File: config.mk
export PLATFORM = ihp-sg13g2
export DESIGN_NAME = multicycle_controller_flat
export DESIGN_NICKNAME = d
export VERILOG_FILES = /design/src/rtl/multicycle_controller_if.sv /design/src/rtl/multicycle_controller.sv /design/src/flat_wrapper.sv
export SDC_FILE = /design/constraint.sdc
export NUM_CORES = 1
export LEC_CHECK = 0
export BUFFER_PORTS_ARGS = -buffer_cell sg13g2_buf_2
export CELL_PAD_IN_SITES_DETAIL_PLACEMENT = 0
export CELL_PAD_IN_SITES_GLOBAL_PLACEMENT = 2
export CORE_AREA = 22 22 86 89
export CTS_BUF_LIST = sg13g2_buf_16
export CTS_CLUSTER_SIZE = 7
export DETAILED_ROUTE_END_ITERATION = 7
export DIE_AREA = 0 0 108 111
export PLACE_DENSITY = 0.84
export SYNTH_ARGS = -nofsm -noshare
export SYNTH_HDL_FRONTEND = slang
export SYNTH_SLANG_ARGS = --single-unit
File: constraint.sdc
create_clock -name clk -period 3.09 [get_ports clk]
set_clock_uncertainty 0.2 [all_clocks]
set_input_delay 0.618 -clock clk [delete_from_list [all_inputs] [get_ports clk]]
set_output_delay 0.618 -clock clk [all_outputs]
set_load 0.02 [all_outputs]
File: src/rtl/multicycle_controller_if.sv
//------------------------------------------------------------------------------
// Module      : multicycle_controller_if
// Description : Control bundle between the multi-cycle sequencer and datapath.
// Revision    : 1.0 - initial release
//------------------------------------------------------------------------------
`default_nettype none

interface multicycle_controller_if;
    logic [6:0] op;
    logic [2:0] funct3;
    logic       funct7_5;
    logic       zero;
    logic       mem_ready;

    logic       pc_write;
    logic       adr_src;
    logic       mem_write;
    logic       ir_write;
    logic       reg_write;
    logic [1:0] result_src;
    logic [1:0] alu_src_a;
    logic [1:0] alu_src_b;
    logic [1:0] imm_src;
    logic [2:0] alu_control;
    logic       illegal_op;

    // The sequencer is the master: it consumes datapath status, drives enables.
    modport master (
        input  op, funct3, funct7_5, zero, mem_ready,
        output pc_write, adr_src, mem_write, ir_write, reg_write,
               result_src, alu_src_a, alu_src_b, imm_src, alu_control,
               illegal_op
    );

    modport slave (
        output op, funct3, funct7_5, zero, mem_ready,
        input  pc_write, adr_src, mem_write, ir_write, reg_write,
               result_src, alu_src_a, alu_src_b, imm_src, alu_control,
               illegal_op
    );
endinterface

`default_nettype wire

File: src/rtl/multicycle_controller.sv
//------------------------------------------------------------------------------
// Module      : multicycle_controller
// Description : FSM sequencer stepping the shared RV32I datapath one state/clk.
// Revision    : 1.0 - initial release
//------------------------------------------------------------------------------
`default_nettype none

module multicycle_controller (
    input wire                      clk,
    input wire                      rst_n,
    multicycle_controller_if.master ctrl
);

    localparam logic [3:0] c_ST_FETCH    = 4'd0;
    localparam logic [3:0] c_ST_DECODE   = 4'd1;
    localparam logic [3:0] c_ST_MEMADR   = 4'd2;
    localparam logic [3:0] c_ST_MEMREAD  = 4'd3;
    localparam logic [3:0] c_ST_MEMWB    = 4'd4;
    localparam logic [3:0] c_ST_MEMWRITE = 4'd5;
    localparam logic [3:0] c_ST_EXECR    = 4'd6;
    localparam logic [3:0] c_ST_EXECI    = 4'd7;
    localparam logic [3:0] c_ST_ALUWB    = 4'd8;
    localparam logic [3:0] c_ST_BEQ      = 4'd9;
    localparam logic [3:0] c_ST_JAL      = 4'd10;
    localparam logic [3:0] c_ST_HALT     = 4'd11;

    localparam logic [6:0] c_OP_LW    = 7'b0000011;
    localparam logic [6:0] c_OP_SW    = 7'b0100011;
    localparam logic [6:0] c_OP_RTYPE = 7'b0110011;
    localparam logic [6:0] c_OP_ITYPE = 7'b0010011;
    localparam logic [6:0] c_OP_BEQ   = 7'b1100011;
    localparam logic [6:0] c_OP_JAL   = 7'b1101111;

    localparam logic [1:0] c_ALUOP_ADD  = 2'b00;
    localparam logic [1:0] c_ALUOP_SUB  = 2'b01;
    localparam logic [1:0] c_ALUOP_FUNC = 2'b10;

    localparam logic [2:0] c_ALU_ADD = 3'b000;
    localparam logic [2:0] c_ALU_SUB = 3'b001;
    localparam logic [2:0] c_ALU_AND = 3'b010;
    localparam logic [2:0] c_ALU_OR  = 3'b011;
    localparam logic [2:0] c_ALU_SLT = 3'b101;

    logic [3:0] r_state;
    logic [3:0] w_next_state;
    logic [1:0] w_alu_op;
    logic       w_pc_write;
    logic       w_adr_src;
    logic       w_mem_write;
    logic       w_ir_write;
    logic       w_reg_write;
    logic [1:0] w_result_src;
    logic [1:0] w_alu_src_a;
    logic [1:0] w_alu_src_b;
    logic [1:0] w_imm_src;
    logic [2:0] w_alu_control;

    always_ff @(posedge clk or negedge rst_n) begin
        if (!rst_n) begin
            r_state <= c_ST_FETCH;
        end else begin
            r_state <= w_next_state;
        end
    end

    always_comb begin
        w_next_state = r_state;
        w_alu_op     = c_ALUOP_ADD;
        w_pc_write   = 1'b0;
        w_adr_src    = 1'b0;
        w_mem_write  = 1'b0;
        w_ir_write   = 1'b0;
        w_reg_write  = 1'b0;
        w_result_src = 2'b00;
        w_alu_src_a  = 2'b00;
        w_alu_src_b  = 2'b00;

        case (r_state)
            c_ST_FETCH: begin
                // PC+4 is computed alongside the fetch and loaded with the IR.
                w_alu_src_b  = 2'b10;
                w_result_src = 2'b10;
                w_ir_write   = ctrl.mem_ready;
                w_pc_write   = ctrl.mem_ready;
                if (ctrl.mem_ready) begin
                    w_next_state = c_ST_DECODE;
                end
            end
            c_ST_DECODE: begin
                // OldPC + imm: branch/jump target lands in ALUOut for BEQ.
                w_alu_src_a = 2'b01;
                w_alu_src_b = 2'b01;
                case (ctrl.op)
                    c_OP_LW,
                    c_OP_SW:    w_next_state = c_ST_MEMADR;
                    c_OP_RTYPE: w_next_state = c_ST_EXECR;
                    c_OP_ITYPE: w_next_state = c_ST_EXECI;
                    c_OP_BEQ:   w_next_state = c_ST_BEQ;
                    c_OP_JAL:   w_next_state = c_ST_JAL;
                    default:    w_next_state = c_ST_HALT;
                endcase
            end
            c_ST_MEMADR: begin
                w_alu_src_a  = 2'b10;
                w_alu_src_b  = 2'b01;
                w_next_state = ctrl.op[5] ? c_ST_MEMWRITE : c_ST_MEMREAD;
            end
            c_ST_MEMREAD: begin
                w_adr_src = 1'b1;
                if (ctrl.mem_ready) begin
                    w_next_state = c_ST_MEMWB;
                end
            end
            c_ST_MEMWB: begin
                w_result_src = 2'b01;
                w_reg_write  = 1'b1;
                w_next_state = c_ST_FETCH;
            end
            c_ST_MEMWRITE: begin
                w_adr_src   = 1'b1;
                w_mem_write = 1'b1;
                if (ctrl.mem_ready) begin
                    w_next_state = c_ST_FETCH;
                end
            end
            c_ST_EXECR: begin
                w_alu_src_a  = 2'b10;
                w_alu_op     = c_ALUOP_FUNC;
                w_next_state = c_ST_ALUWB;
            end
            c_ST_EXECI: begin
                w_alu_src_a  = 2'b10;
                w_alu_src_b  = 2'b01;
                w_alu_op     = c_ALUOP_FUNC;
                w_next_state = c_ST_ALUWB;
            end
            c_ST_ALUWB: begin
                w_reg_write  = 1'b1;
                w_next_state = c_ST_FETCH;
            end
            c_ST_BEQ: begin
                // ALUOut still holds the target from DECODE while rs1-rs2 sets zero.
                w_alu_src_a  = 2'b10;
                w_alu_op     = c_ALUOP_SUB;
                w_pc_write   = ctrl.zero;
                w_next_state = c_ST_FETCH;
            end
            c_ST_JAL: begin
                w_alu_src_a  = 2'b01;
                w_alu_src_b  = 2'b10;
                w_pc_write   = 1'b1;
                w_next_state = c_ST_ALUWB;
            end
            c_ST_HALT: begin
                w_next_state = c_ST_HALT;
            end
            default: begin
                // Unused encodings recover through a fresh fetch.
                w_next_state = c_ST_FETCH;
            end
        endcase
    end

    always_comb begin
        w_alu_control = c_ALU_ADD;
        case (w_alu_op)
            c_ALUOP_SUB: w_alu_control = c_ALU_SUB;
            c_ALUOP_FUNC: begin
                case (ctrl.funct3)
                    3'b000:  w_alu_control = (ctrl.op[5] & ctrl.funct7_5) ? c_ALU_SUB : c_ALU_ADD;
                    3'b010:  w_alu_control = c_ALU_SLT;
                    3'b110:  w_alu_control = c_ALU_OR;
                    3'b111:  w_alu_control = c_ALU_AND;
                    default: w_alu_control = c_ALU_ADD;
                endcase
            end
            default: w_alu_control = c_ALU_ADD;
        endcase
    end

    always_comb begin
        w_imm_src = 2'b00;
        case (ctrl.op)
            c_OP_SW:  w_imm_src = 2'b01;
            c_OP_BEQ: w_imm_src = 2'b10;
            c_OP_JAL: w_imm_src = 2'b11;
            default:  w_imm_src = 2'b00;
        endcase
    end

    assign ctrl.pc_write    = w_pc_write;
    assign ctrl.adr_src     = w_adr_src;
    assign ctrl.mem_write   = w_mem_write;
    assign ctrl.ir_write    = w_ir_write;
    assign ctrl.reg_write   = w_reg_write;
    assign ctrl.result_src  = w_result_src;
    assign ctrl.alu_src_a   = w_alu_src_a;
    assign ctrl.alu_src_b   = w_alu_src_b;
    assign ctrl.imm_src     = w_imm_src;
    assign ctrl.alu_control = w_alu_control;
    assign ctrl.illegal_op  = (r_state == c_ST_HALT);

endmodule

`default_nettype wire
File: src/flat_wrapper.sv
// flat-port wrapper written by rule: the top's interface ports become plain ports
module multicycle_controller_flat 
  (clk, rst_n, ctrl_op, ctrl_funct3, ctrl_funct7_5, ctrl_zero, ctrl_mem_ready, ctrl_pc_write, ctrl_adr_src, ctrl_mem_write, ctrl_ir_write, ctrl_reg_write, ctrl_result_src, ctrl_alu_src_a, ctrl_alu_src_b, ctrl_imm_src, ctrl_alu_control, ctrl_illegal_op);
  multicycle_controller_if ctrl_i ();
  input wire clk;
  input wire rst_n;
  input wire logic [$bits(ctrl_i.op)-1:0] ctrl_op;
  input wire logic [$bits(ctrl_i.funct3)-1:0] ctrl_funct3;
  input wire logic [$bits(ctrl_i.funct7_5)-1:0] ctrl_funct7_5;
  input wire logic [$bits(ctrl_i.zero)-1:0] ctrl_zero;
  input wire logic [$bits(ctrl_i.mem_ready)-1:0] ctrl_mem_ready;
  output wire logic [$bits(ctrl_i.pc_write)-1:0] ctrl_pc_write;
  output wire logic [$bits(ctrl_i.adr_src)-1:0] ctrl_adr_src;
  output wire logic [$bits(ctrl_i.mem_write)-1:0] ctrl_mem_write;
  output wire logic [$bits(ctrl_i.ir_write)-1:0] ctrl_ir_write;
  output wire logic [$bits(ctrl_i.reg_write)-1:0] ctrl_reg_write;
  output wire logic [$bits(ctrl_i.result_src)-1:0] ctrl_result_src;
  output wire logic [$bits(ctrl_i.alu_src_a)-1:0] ctrl_alu_src_a;
  output wire logic [$bits(ctrl_i.alu_src_b)-1:0] ctrl_alu_src_b;
  output wire logic [$bits(ctrl_i.imm_src)-1:0] ctrl_imm_src;
  output wire logic [$bits(ctrl_i.alu_control)-1:0] ctrl_alu_control;
  output wire logic [$bits(ctrl_i.illegal_op)-1:0] ctrl_illegal_op;
  assign ctrl_i.op = ctrl_op;
  assign ctrl_i.funct3 = ctrl_funct3;
  assign ctrl_i.funct7_5 = ctrl_funct7_5;
  assign ctrl_i.zero = ctrl_zero;
  assign ctrl_i.mem_ready = ctrl_mem_ready;
  assign ctrl_pc_write = ctrl_i.pc_write;
  assign ctrl_adr_src = ctrl_i.adr_src;
  assign ctrl_mem_write = ctrl_i.mem_write;
  assign ctrl_ir_write = ctrl_i.ir_write;
  assign ctrl_reg_write = ctrl_i.reg_write;
  assign ctrl_result_src = ctrl_i.result_src;
  assign ctrl_alu_src_a = ctrl_i.alu_src_a;
  assign ctrl_alu_src_b = ctrl_i.alu_src_b;
  assign ctrl_imm_src = ctrl_i.imm_src;
  assign ctrl_alu_control = ctrl_i.alu_control;
  assign ctrl_illegal_op = ctrl_i.illegal_op;
  multicycle_controller u_core (.clk(clk), .rst_n(rst_n), .ctrl(ctrl_i));
endmodule
==> results of run 1 <==
[stage by stage]
| step | hold WS (ns) | power, uW |
|---|---|---|
| floorplan | 0.211 | 406 |
| global placement | 0.153 | 481 |
| detailed placement | 0.155 | 479 |
| finish | 0.156 | 644 |
| global route | 0.172 | 689 |
| CTS | 0.148 | 649 |
[worst paths after layout]
| kind | to | slack [ns] | startpoint | depth (start not counted) |
|---|---|---|---|---|
| setup / recovery | ctrl_pc_write | 1.13 | ctrl_mem_ready | 6 |
| hold / removal | u_core.r_state[1]$_DFFE_PN0P_ | 0.16 | u_core.r_state[0]$_DFFE_PN0P_ | 2 |
| setup reg to reg | u_core.r_state[0]$_DFFE_PN0P_ | 1.81 | u_core.r_state[0]$_DFFE_PN0P_ | 6 |
| hold reg to reg | u_core.r_state[1]$_DFFE_PN0P_ | 0.16 | u_core.r_state[0]$_DFFE_PN0P_ | 2 |
| max in group asynchronous | u_core.r_state[3]$_DFFE_PN0P_ | 2.17 | rst_n | 1 |
| min in group asynchronous | u_core.r_state[2]$_DFFE_PN0P_ | 0.50 | rst_n | 1 |
[worst min-delay path: cells and delay by family (launching register included)]
family          cells  cell delay, ns
simple gates        1            0.05
flops               1            0.19
compound gates      1            0.07
[final cells by class]
cell class	count	share of cell area
Clock buffer	3	0.0936
Multi-Input combinational cell	77	0.519
Sequential cell	4	0.135
Timing Repair Buffer	39	0.233
Inverter	5	0.0187
[power by group]
group          total, uW  switching, uW  internal, uW
clock network        167           26.3           141
logic                357            200           157
registers            121           15.4           105
[cell families after synthesis]
| group | Yosys count |
|---|---|
| and+or+nand+nor | 54 |
| AOI/OAI and AO/OA | 19 |
| buffers and inverters | 12 |
| DFF | 4 |
| xor gates and xnor gates | 2 |
| muxes | 2 |
[per-layer routing]
layer	track usage	vias up
Metal1	-	393
Metal2	0.0862	310
Metal3	0.0544	2
Metal4	0	0
Metal5	0	-
[cell usage after synthesis, drive strengths merged]
cell    instances  share of area
nor2            9          0.060
nor2b           9          0.078
o21ai           8          0.066
a21oi           7          0.058
buf             7           0.10
nand2           7          0.050
nor4            7          0.080
nand2b          6          0.050
inv             5          0.025
nor3            5          0.042
and2            4          0.033
dfrbpq          4           0.18
a22oi           3          0.030
nand3b          3          0.035
mux2            2          0.033
a21o            1          0.012
and3            1          0.012
nand3           1         0.0083
nand4           1          0.010
or2             1         0.0083
xnor2           1          0.013
xor2            1          0.013
[cells in the final DEF (no fill, tap or decap), types with 5 or more instances in the layout]
cell type	n
a21oi_1	7
buf_1	8
buf_2	31
inv_1	5
nand2_1	6
nand2b_1	6
nor2_1	9
nor2b_1	8
nor3_1	5
nor4_1	6
o21ai_1	8
==> results by group, run 1 <==
Clock tree
  • Maximum clock path buffer count: 2
  • CTS H-tree lvls: 1
  • CTS Buf Count: 3
  • CTS tree: built
  • Clk root buf: buf_16
  • CTS clock-pin slew for the worst setup and hold paths: 0.02 ns
  • Hold Buf Count CTS: 0
  • Post-CTS setup buffers: 0
  • Clk sink count: 4
  • Worst-Skew Late Latency: 0.11 ns
  • Post-CTS sizing: 0

Critical path
  • Crit-path max FO: 5
  • Critical path class: in2out
  • CP Cell Sequence: buf_2 -> inv_1 -> nor4_1 -> a21oi_1 -> nor2_1 -> buf_2
  • Crit path largest cell delay: around 0.13 ns
  • Top delay family on crit path: buffers and inverters
  • Buf/Inv on CP: 3
  • CP Launch Type: input port
  • Req. time, crit path: 2.27 ns
  • Crit path DAT: 1.15 ns
  • Crit end category: primary output
  • Slowest-stage cell, CP: nor4_1
  • Most used cell, CP: buf_2

Yosys
  • Synthesized area per cell: 11.7 um^2
  • Synthesized flop and latch total: 4
  • Sequential cell area fraction in the yosys report: 0.179
  • Yosys warns: 1
  • Mux contribution to synthesized area: 0.0332
  • Simple-gate portion of the synthesized area: 0.465
  • XOR/XNOR Fraction of Synth Area: 0.0266
  • Compound-Gate Fraction of Synth Area: 0.166
  • Yosys cell types: 27
  • Synthesized cell area: 0.00109 mm^2
  • Largest family of logic cells by synthesized area: simple AND/OR/NAND/NOR gates
  • Cell count after synthesis: just over 90
  • Mapped Nets: 108

Timing
  • Fin crit share: 0.635
  • Max-fanout violation count: 0
  • Final setup fails: 0
  • Worst slew pin tran: 0.293 ns
  • Count of final hold-check violations: 0
  • Final min period: between 1.5 and 2 ns
  • Peak Freq: 509 MHz
  • Sum Neg Setup Slack: 0 ns
  • Fin. max-slew vios: 0
  • Max-slew headroom: 0.883
  • Final worst slack: 1.13 ns
  • RSZ-0062 raised after global routing: false

Run
  • MaxCap Viol Count: 0

Placement
  • Dpl cells: roughly 130
  • Port bufs: 31
  • Place WS: about 1.1 ns
  • GP Congestion: 0.528
  • Placement Cell Area: 0.00132 mm^2
  • HPWL after DPL: 2520 um

Route
  • Pre-Repair DR Iteration Count: 4
  • Routed len/inst: around 23 um
  • Metal4 wire length: 2 um
  • Uppermost layer routed: Metal4
  • Vias after detailed routing: a little over 700
  • Vias/cell: 5.51
  • # DRC: 0
  • Initial DRC count: 24
  • WL final: 2890 um
  • Remaining antenna violation count: 0
  • Metal2 WL: 1560 um
  • WL Metal3: roughly 1300 um

GRT
  • Initial antenna violation count: 0
  • Global-route wire length before repair: 4590 um
  • Largest net degree at the start of global routing: 9
  • Vias in the first global route: 735
  • Grt total ovfl: 0
  • Gr usage total: 0.0340

Finish
  • Fill cells: 283
  • Post-Layout Cell Count: 128
  • FF/Latch Area: 196 um^2
  • Share of layout cells above drive strength 1: 0.289
  • Number of flip-flops in the largest register: 4
  • Final Instance Area: around 0.0015 mm^2
  • Area of the multi-input gates: between 700 and 800 um^2
  • Fin nets: 145
  • Top flop regs: u_core.r_state: 4 flops
  • Area growth, synth to finish: 33.1%
  • Fin util: 0.354
  • Antenna Diode Count: 0
  • Biggest register: u_core.r_state

Floorplan
  • Core Region: 0.00410 mm^2
  • Tap Cells: 0
  • Die area: 0.0120 mm^2
  • Die height: 111 um
  • Die Wd: between 100 and 150 um
  • I/O pin total: 32
  • # rows: 17
  • Initial Utilization: 0.266

Outcome
  • Status: complete, no violations

Worst hold path
  • Hold WC Path Type: reg2reg

Pwr
  • PwrDens: roughly 440 mW/mm^2
  • Worst IR Drop VDD: around 0.0047 V
  • Leakage Power: ~0.17 uW
Power figures use the tool's default switching activity.
==> run 2: changes to the inputs <==
- ABC_AREA: not set -> 1
- CORE_AREA: 22 22 86 89 -> 22 22 90 93
- DIE_AREA: 0 0 108 111 -> 0 0 112 115
- PLACE_DENSITY: 0.84 -> 0.74
- clock period: 3.09 -> 1.8 ns (I/O delays scaled with it)
==> run 2 against run 1 <==
Against the previous run: critical path type is now reg2out; combinational power increased by 37%; count of clock-buffer cells in the layout unchanged; non-clock buffer count shrank 8.
==> results by group, run 2 <==
Critical path
  • Crit-path max FO: 5
  • Critical Path Start: u_core.r_state[2]$_DFFE_PN0P_
  • CP Cell Sequence: inv_1 -> nor2_1 -> inv_1 -> nor2_2 -> nand3b_1 -> nor2_1 -> buf_2
  • Slowest-stage cell, CP: dfrbpq_1
  • Crit path DAT: 0.98 ns
  • CP Launch Type: flip-flop
  • Crit path largest cell delay: 0.21 ns
  • Req. time, crit path: 1.24 ns
  • Crit end category: primary output
  • R2r startpoint: u_core.r_state[0]$_DFFE_PN0P_
  • Critical path class: reg2out

Timing
  • RSZ-0062 raised after global routing: false
  • Worst slew pin tran: 0.217 ns
  • Final setup fails: 0
  • Count of final hold-check violations: 0
  • Max-slew headroom: 0.913
  • Fin. max-slew vios: 0
  • Final min period: about 1.5 ns
  • Max-fanout violation count: 0
  • Peak Freq: 651 MHz
  • Hold WS: 0.142 ns
  • Fin crit share: 0.854
  • Sum Neg Setup Slack: 0 ns

Run
  • MaxCap Viol Count: 0

Finish
  • Share of layout cells above drive strength 1: 0.328
  • Most frequent cells in the layout: 31 x buf_2, 22 x nand2_1, 15 x nand3_1, 14 x inv_1, 10 x nor2_1
  • Area growth, synth to finish: 47.6%
  • Fin nets: 139
  • Biggest register: u_core.r_state
  • Number of flip-flops in the largest register: 4
  • Most common cell after layout, fill and taps aside: buf_2
  • Antenna Diode Count: 0
  • Top flop regs: u_core.r_state: 4 flops
  • Fill cells: ~350
  • Fin util: 0.281

Yosys
  • Sequential cell area fraction in the yosys report: 0.224
  • Synth cell count leaders: 22 x nand2_1, 15 x nand3_1, 14 x inv_1
  • Mapped Nets: 103
  • Post-synth top area share: 0.224
  • Synth area leaders: dfrbpq_1 22%, nand2_1 18%, nand3_1 16%
  • Synthesized flop and latch total: 4
  • Synthesized area per cell: 9.96 um^2
  • Yosys warns: 1
  • Post-synth top flop: dfrbpq_1
  • Synthesized cell area: 876 um^2
  • Dominant cell by count in the synthesized netlist: nand2_1
  • Largest area contributor in the netlist: dfrbpq_1
  • Yosys cell types: 16
  • Cell count after synthesis: 88

Floorplan
  • Core Region: 0.00460 mm^2
  • Die Wd: 112 um
  • Initial Utilization: 0.190
  • I/O pin total: 32
  • Die height: 115 um
  • # rows: 18
  • Die area: 0.0129 mm^2
  • Tap Cells: 0

Clock tree
  • CTS tree: built
  • CTS clock-pin slew for the worst setup and hold paths: approximately 0.020 ns
  • CTS Buf Count: 3
  • Post-CTS sizing: 0
  • CTS H-tree lvls: 1
  • Hold Buf Count CTS: 0
  • Worst-Skew Late Latency: 0.11 ns
  • Clk root buf: buf_16
  • Maximum clock path buffer count: 2
  • Post-CTS setup buffers: 0
  • Clk sink count: 4

GRT
  • Gr usage total: 0.0284
  • Initial antenna violation count: 0
  • Vias in the first global route: 696
  • Largest net degree at the start of global routing: 9
  • Grt total ovfl: 0
  • Global-route wire length before repair: 4010 um

Pwr
  • Leakage Power: 0.210 uW
  • Overall Power: 996 uW
  • PwrDens: 770 mW/mm^2
  • Worst IR Drop VDD: 0.00142 V

Route
  • Metal4 wire length: 0 um
  • Remaining antenna violation count: 0
  • WL Metal3: 1360 um
  • # DRC: 0
  • Pre-Repair DR Iteration Count: 3
  • WL final: ~2700 um
  • Routed len/inst: 21.8 um
  • Vias after detailed routing: 656
  • Initial DRC count: 17
  • Metal2 WL: approximately 1300 um
  • Vias/cell: 5.38

Worst hold path
  • Hold WC Path Type: reg2reg
  • Hold Crit Start: u_core.r_state[2]$_DFFE_PN0P_

Outcome
  • Status: complete, no violations

Placement
  • HPWL after DPL: between 2000 and 2500 um
  • GP Congestion: ~0.52
  • Port bufs: 31
[run 2: cell types whose count changed after synthesis, moves of 4 or more]
cell,before,now
and2_1,4,0
a21oi_1,7,1
nand2b_1,6,2
nor4_1,6,0
nand3_1,1,15
buf_4,4,0
nand2_1,6,22
nor2b_1,8,1
inv_1,5,14
[run 2: area by class of cell]
class	count	area, um^2	share of cell area
flip-flops and latches	4	196	0.151
clock buffers	3	136	0.105
multi-input cells	69	597	0.461
inverters	15	83.5	0.0645
repair buffers	31	281	0.217
[run 2: critical path: cells and delay by family (launching register included)]
family | cells | cell delay, ns
buffers and inverters | 3 | 0.24
flip-flops | 1 | 0.21
AND/OR/NAND/NOR | 4 | 0.41
[run 2: path summary, 6_finish.rpt]
kind	cells after the start	slack [ns]	endpoint
min in group asynchronous	1	0.24	u_core.r_state[3]$_DFFE_PN0P_
setup reg to reg	8	0.61	u_core.r_state[2]$_DFFE_PN0P_
setup / recovery	7	0.26	ctrl_alu_control[2]
max in group asynchronous	1	1.14	u_core.r_state[1]$_DFFE_PN0P_
hold / removal	2	0.14	u_core.r_state[2]$_DFFE_PN0P_
hold reg to reg	2	0.14	u_core.r_state[2]$_DFFE_PN0P_
[run 2: power by group]
| part | internal [uW] | switching [uW] |
|---|---|---|
| Clock | 241 | 43.4 |
| Sequential | 185 | 36.4 |
| Combinational | 180 | 310 |
| Total | 606 | 390 |
[run 2: cell families (layout without fill, tap and decap cells)]
| logic type | Yosys count | count (layout) | share of synthesized area |
|---|---|---|---|
| AND/OR/NAND/NOR | 63 | 63 | 0.619 |
| AO/OA/AOI/OAI | 6 | 6 | 0.0621 |
| flip-flops | 4 | 4 | 0.224 |
| buffers and inverters | 15 | 49 | 0.0952 |
[run 2: per-layer routing]
layer,up-vias,GRT usage,part of all wire
Metal1,355,-,-
Metal2,301,0.0601,0.49
Metal3,0,0.0541,0.51
Metal4,0,0,0
Metal5,-,0,0
[run 2: stage by stage]
stage / std cells / area, um^2 / setup WS, ns
2_1_floorplan: 88 / 876 / 0.436
3_5_place_dp: 119 / 1160 / 0.298
6_report: 122 / 1290 / 0.263
5_1_grt: 122 / 1290 / 0.159
3_3_place_gp: 119 / 1160 / 0.310
4_1_cts: 122 / 1290 / 0.254
==> run 3: changes to the inputs <==
- ABC_AREA: 1 -> not set
- CORE_AREA: 22 22 90 93 -> 22 22 91 94
- DIE_AREA: 0 0 112 115 -> 0 0 113 116
- PLACE_DENSITY: 0.74 -> 0.77
==> run 3 against run 2 <==
Against the previous run: sequential power down 2%; routed wire length is 14% higher; final area increased by 13%; cell count up 5.7%; count of clock-buffer cells in the layout stayed put; global-route usage rose by 0.44 points; die area up 1.8%; setup slack better by 0.0048 ns; register-to-register slack about the same; combinational power increased by 25%.
==> results by group, run 3 (same netlist as run 1, synthesis figures left out) <==
Clock tree
  • Worst-Skew Late Latency: approximately 0.12 ns
  • CTS tree: built
  • Post-CTS setup buffers: 0
  • Post-CTS sizing: 0
  • Clk sink count: 4
  • CTS H-tree lvls: 1
  • Maximum clock path buffer count: 2
  • Hold Buf Count CTS: 0
  • CTS Buf Count: 3
  • CTS clock-pin slew for the worst setup and hold paths: 0.02 ns
  • Clk root buf: buf_16

Critical path
  • R2R setup slack: about 0.62 ns
  • Req. time, crit path: 1.24 ns
  • Top delay family on crit path: buffers and inverters
  • Worst r2r path cells: 5
  • Most used cell, CP: o21ai_1
  • Buf/Inv on CP: 2
  • Critical path class: reg2out
  • R2r startpoint: u_core.r_state[2]$_DFFE_PN0P_
  • Crit path DAT: 0.97 ns
  • Reg2reg end: u_core.r_state[0]$_DFFE_PN0P_
  • CP Launch Type: flip-flop
  • Crit end category: primary output
  • Crit path largest cell delay: 0.23 ns
  • CP Cell Sequence: buf_1 -> nand3b_1 -> nor2_1 -> o21ai_1 -> o21ai_1 -> buf_2
  • Crit-path max FO: 7
  • Slowest-stage cell, CP: dfrbpq_1

Pwr
  • Leakage Power: around 0.2 uW
  • Overall Power: 1110 uW
  • Worst IR Drop VDD: 0.00269 V
  • PwrDens: 763 mW/mm^2

GRT
  • Vias in the first global route: 750
  • Gr usage total: 0.0329
  • Grt total ovfl: 0
  • Initial antenna violation count: 0
  • Global-route wire length before repair: 4800 um
  • Largest net degree at the start of global routing: 9

Floorplan
  • Die height: 116 um
  • Tap Cells: 0
  • Die Wd: 113 um
  • I/O pin total: 32
  • # rows: 18
  • Core Region: 0.00467 mm^2
  • Die area: 0.0131 mm^2
  • Initial Utilization: 0.234

Timing
  • Count of final hold-check violations: 0
  • Hold WS: 0.239 ns
  • Final setup fails: 0
  • Sum Neg Setup Slack: 0 ns
  • Max-slew headroom: 0.901
  • Fin. max-slew vios: 0
  • Peak Freq: 653 MHz
  • Max-fanout violation count: 0
  • Worst slew pin tran: approximately 0.25 ns
  • Final min period: 1.53 ns
  • RSZ-0062 raised after global routing: false
  • Fin crit share: 0.851

Finish
  • Most frequent cells in the layout: 31 x buf_2, 9 x nor2_1, 9 x buf_1, 8 x nor2b_1, 8 x o21ai_1
  • Fin nets: about 150
  • Area growth, synth to finish: 33.7%
  • Most common cell after layout, fill and taps aside: buf_2
  • Fin util: 0.313
  • Antenna Diode Count: 0
  • Top flop regs: u_core.r_state: 4 flops
  • Share of layout cells above drive strength 1: 0.287
  • Number of flip-flops in the largest register: 4
  • Biggest register: u_core.r_state
  • Fill cells: 343

Route
  • Metal4 wire length: 11 um
  • # DRC: 0
  • Initial DRC count: 51
  • Pre-Repair DR Iteration Count: 4
  • Routed len/inst: 23.5 um
  • Vias/cell: 5.65
  • Vias after detailed routing: 729
  • Metal2 WL: 1670 um
  • WL final: 3030 um
  • Remaining antenna violation count: 0
  • WL Metal3: ~1400 um

Run
  • MaxCap Viol Count: 0

Worst hold path
  • Hold WC Path Type: in2async

Outcome
  • Status: complete, no violations

Placement
  • GP Congestion: 0.526
  • HPWL after DPL: 2580 um
  • Port bufs: 31
==> run 3: metrics by stage <==
stage	std cells	setup slack (ns)	cell area, um^2
6_report	129	0.268	1460
5_1_grt	129	0.161	1460
4_1_cts	129	0.248	1460
3_5_place_dp	126	0.342	1320
3_3_place_gp	126	0.375	1320
2_1_floorplan	93	0.436	1090
==> run 3: routing by layer <==
metal / GRT usage / share of wire
Metal4: 0 / 0.0036
Metal3: 0.0503 / 0.45
Metal2: 0.0847 / 0.55
Metal5: 0 / 0
==> run 3: cell type report <==
class	count	area (um^2)	area share
multi-input combinational	77	755	0.517
clock buffer	3	136	0.0932
sequential	4	196	0.134
timing repair buffer	40	347	0.237
inverter	5	27.2	0.0186
==> run 3: report_power, final <==
part           internal, uW  switching [uW]
clock network           241            46.4
registers               181            34.9
logic                   272             339
total                   695             420
==> run 3: worst max path at each step <==
stage                             startpoint                  end  cells after the start  slack, ns
6_report       u_core.r_state[1]$_DFFE_PN0P_  ctrl_alu_control[0]                      6       0.27
5_1_grt        u_core.r_state[1]$_DFFE_PN0P_  ctrl_alu_control[0]                      6       0.16
4_1_cts        u_core.r_state[1]$_DFFE_PN0P_  ctrl_alu_control[0]                      6       0.25
3_5_place_dp                      ctrl_op[5]      ctrl_imm_src[1]                      4       0.34
3_3_place_gp                  ctrl_mem_ready        ctrl_pc_write                      6       0.38
2_1_floorplan                     ctrl_op[3]      ctrl_imm_src[0]                      3       0.44
==> run 3: worst register-to-register path: stages (launching register included) <==
cell      delay [ns]
dfrbpq_1        0.22
buf_1           0.18
buf_1           0.12
nor4_1          0.18
a22oi_1         0.09
o21ai_1         0.06
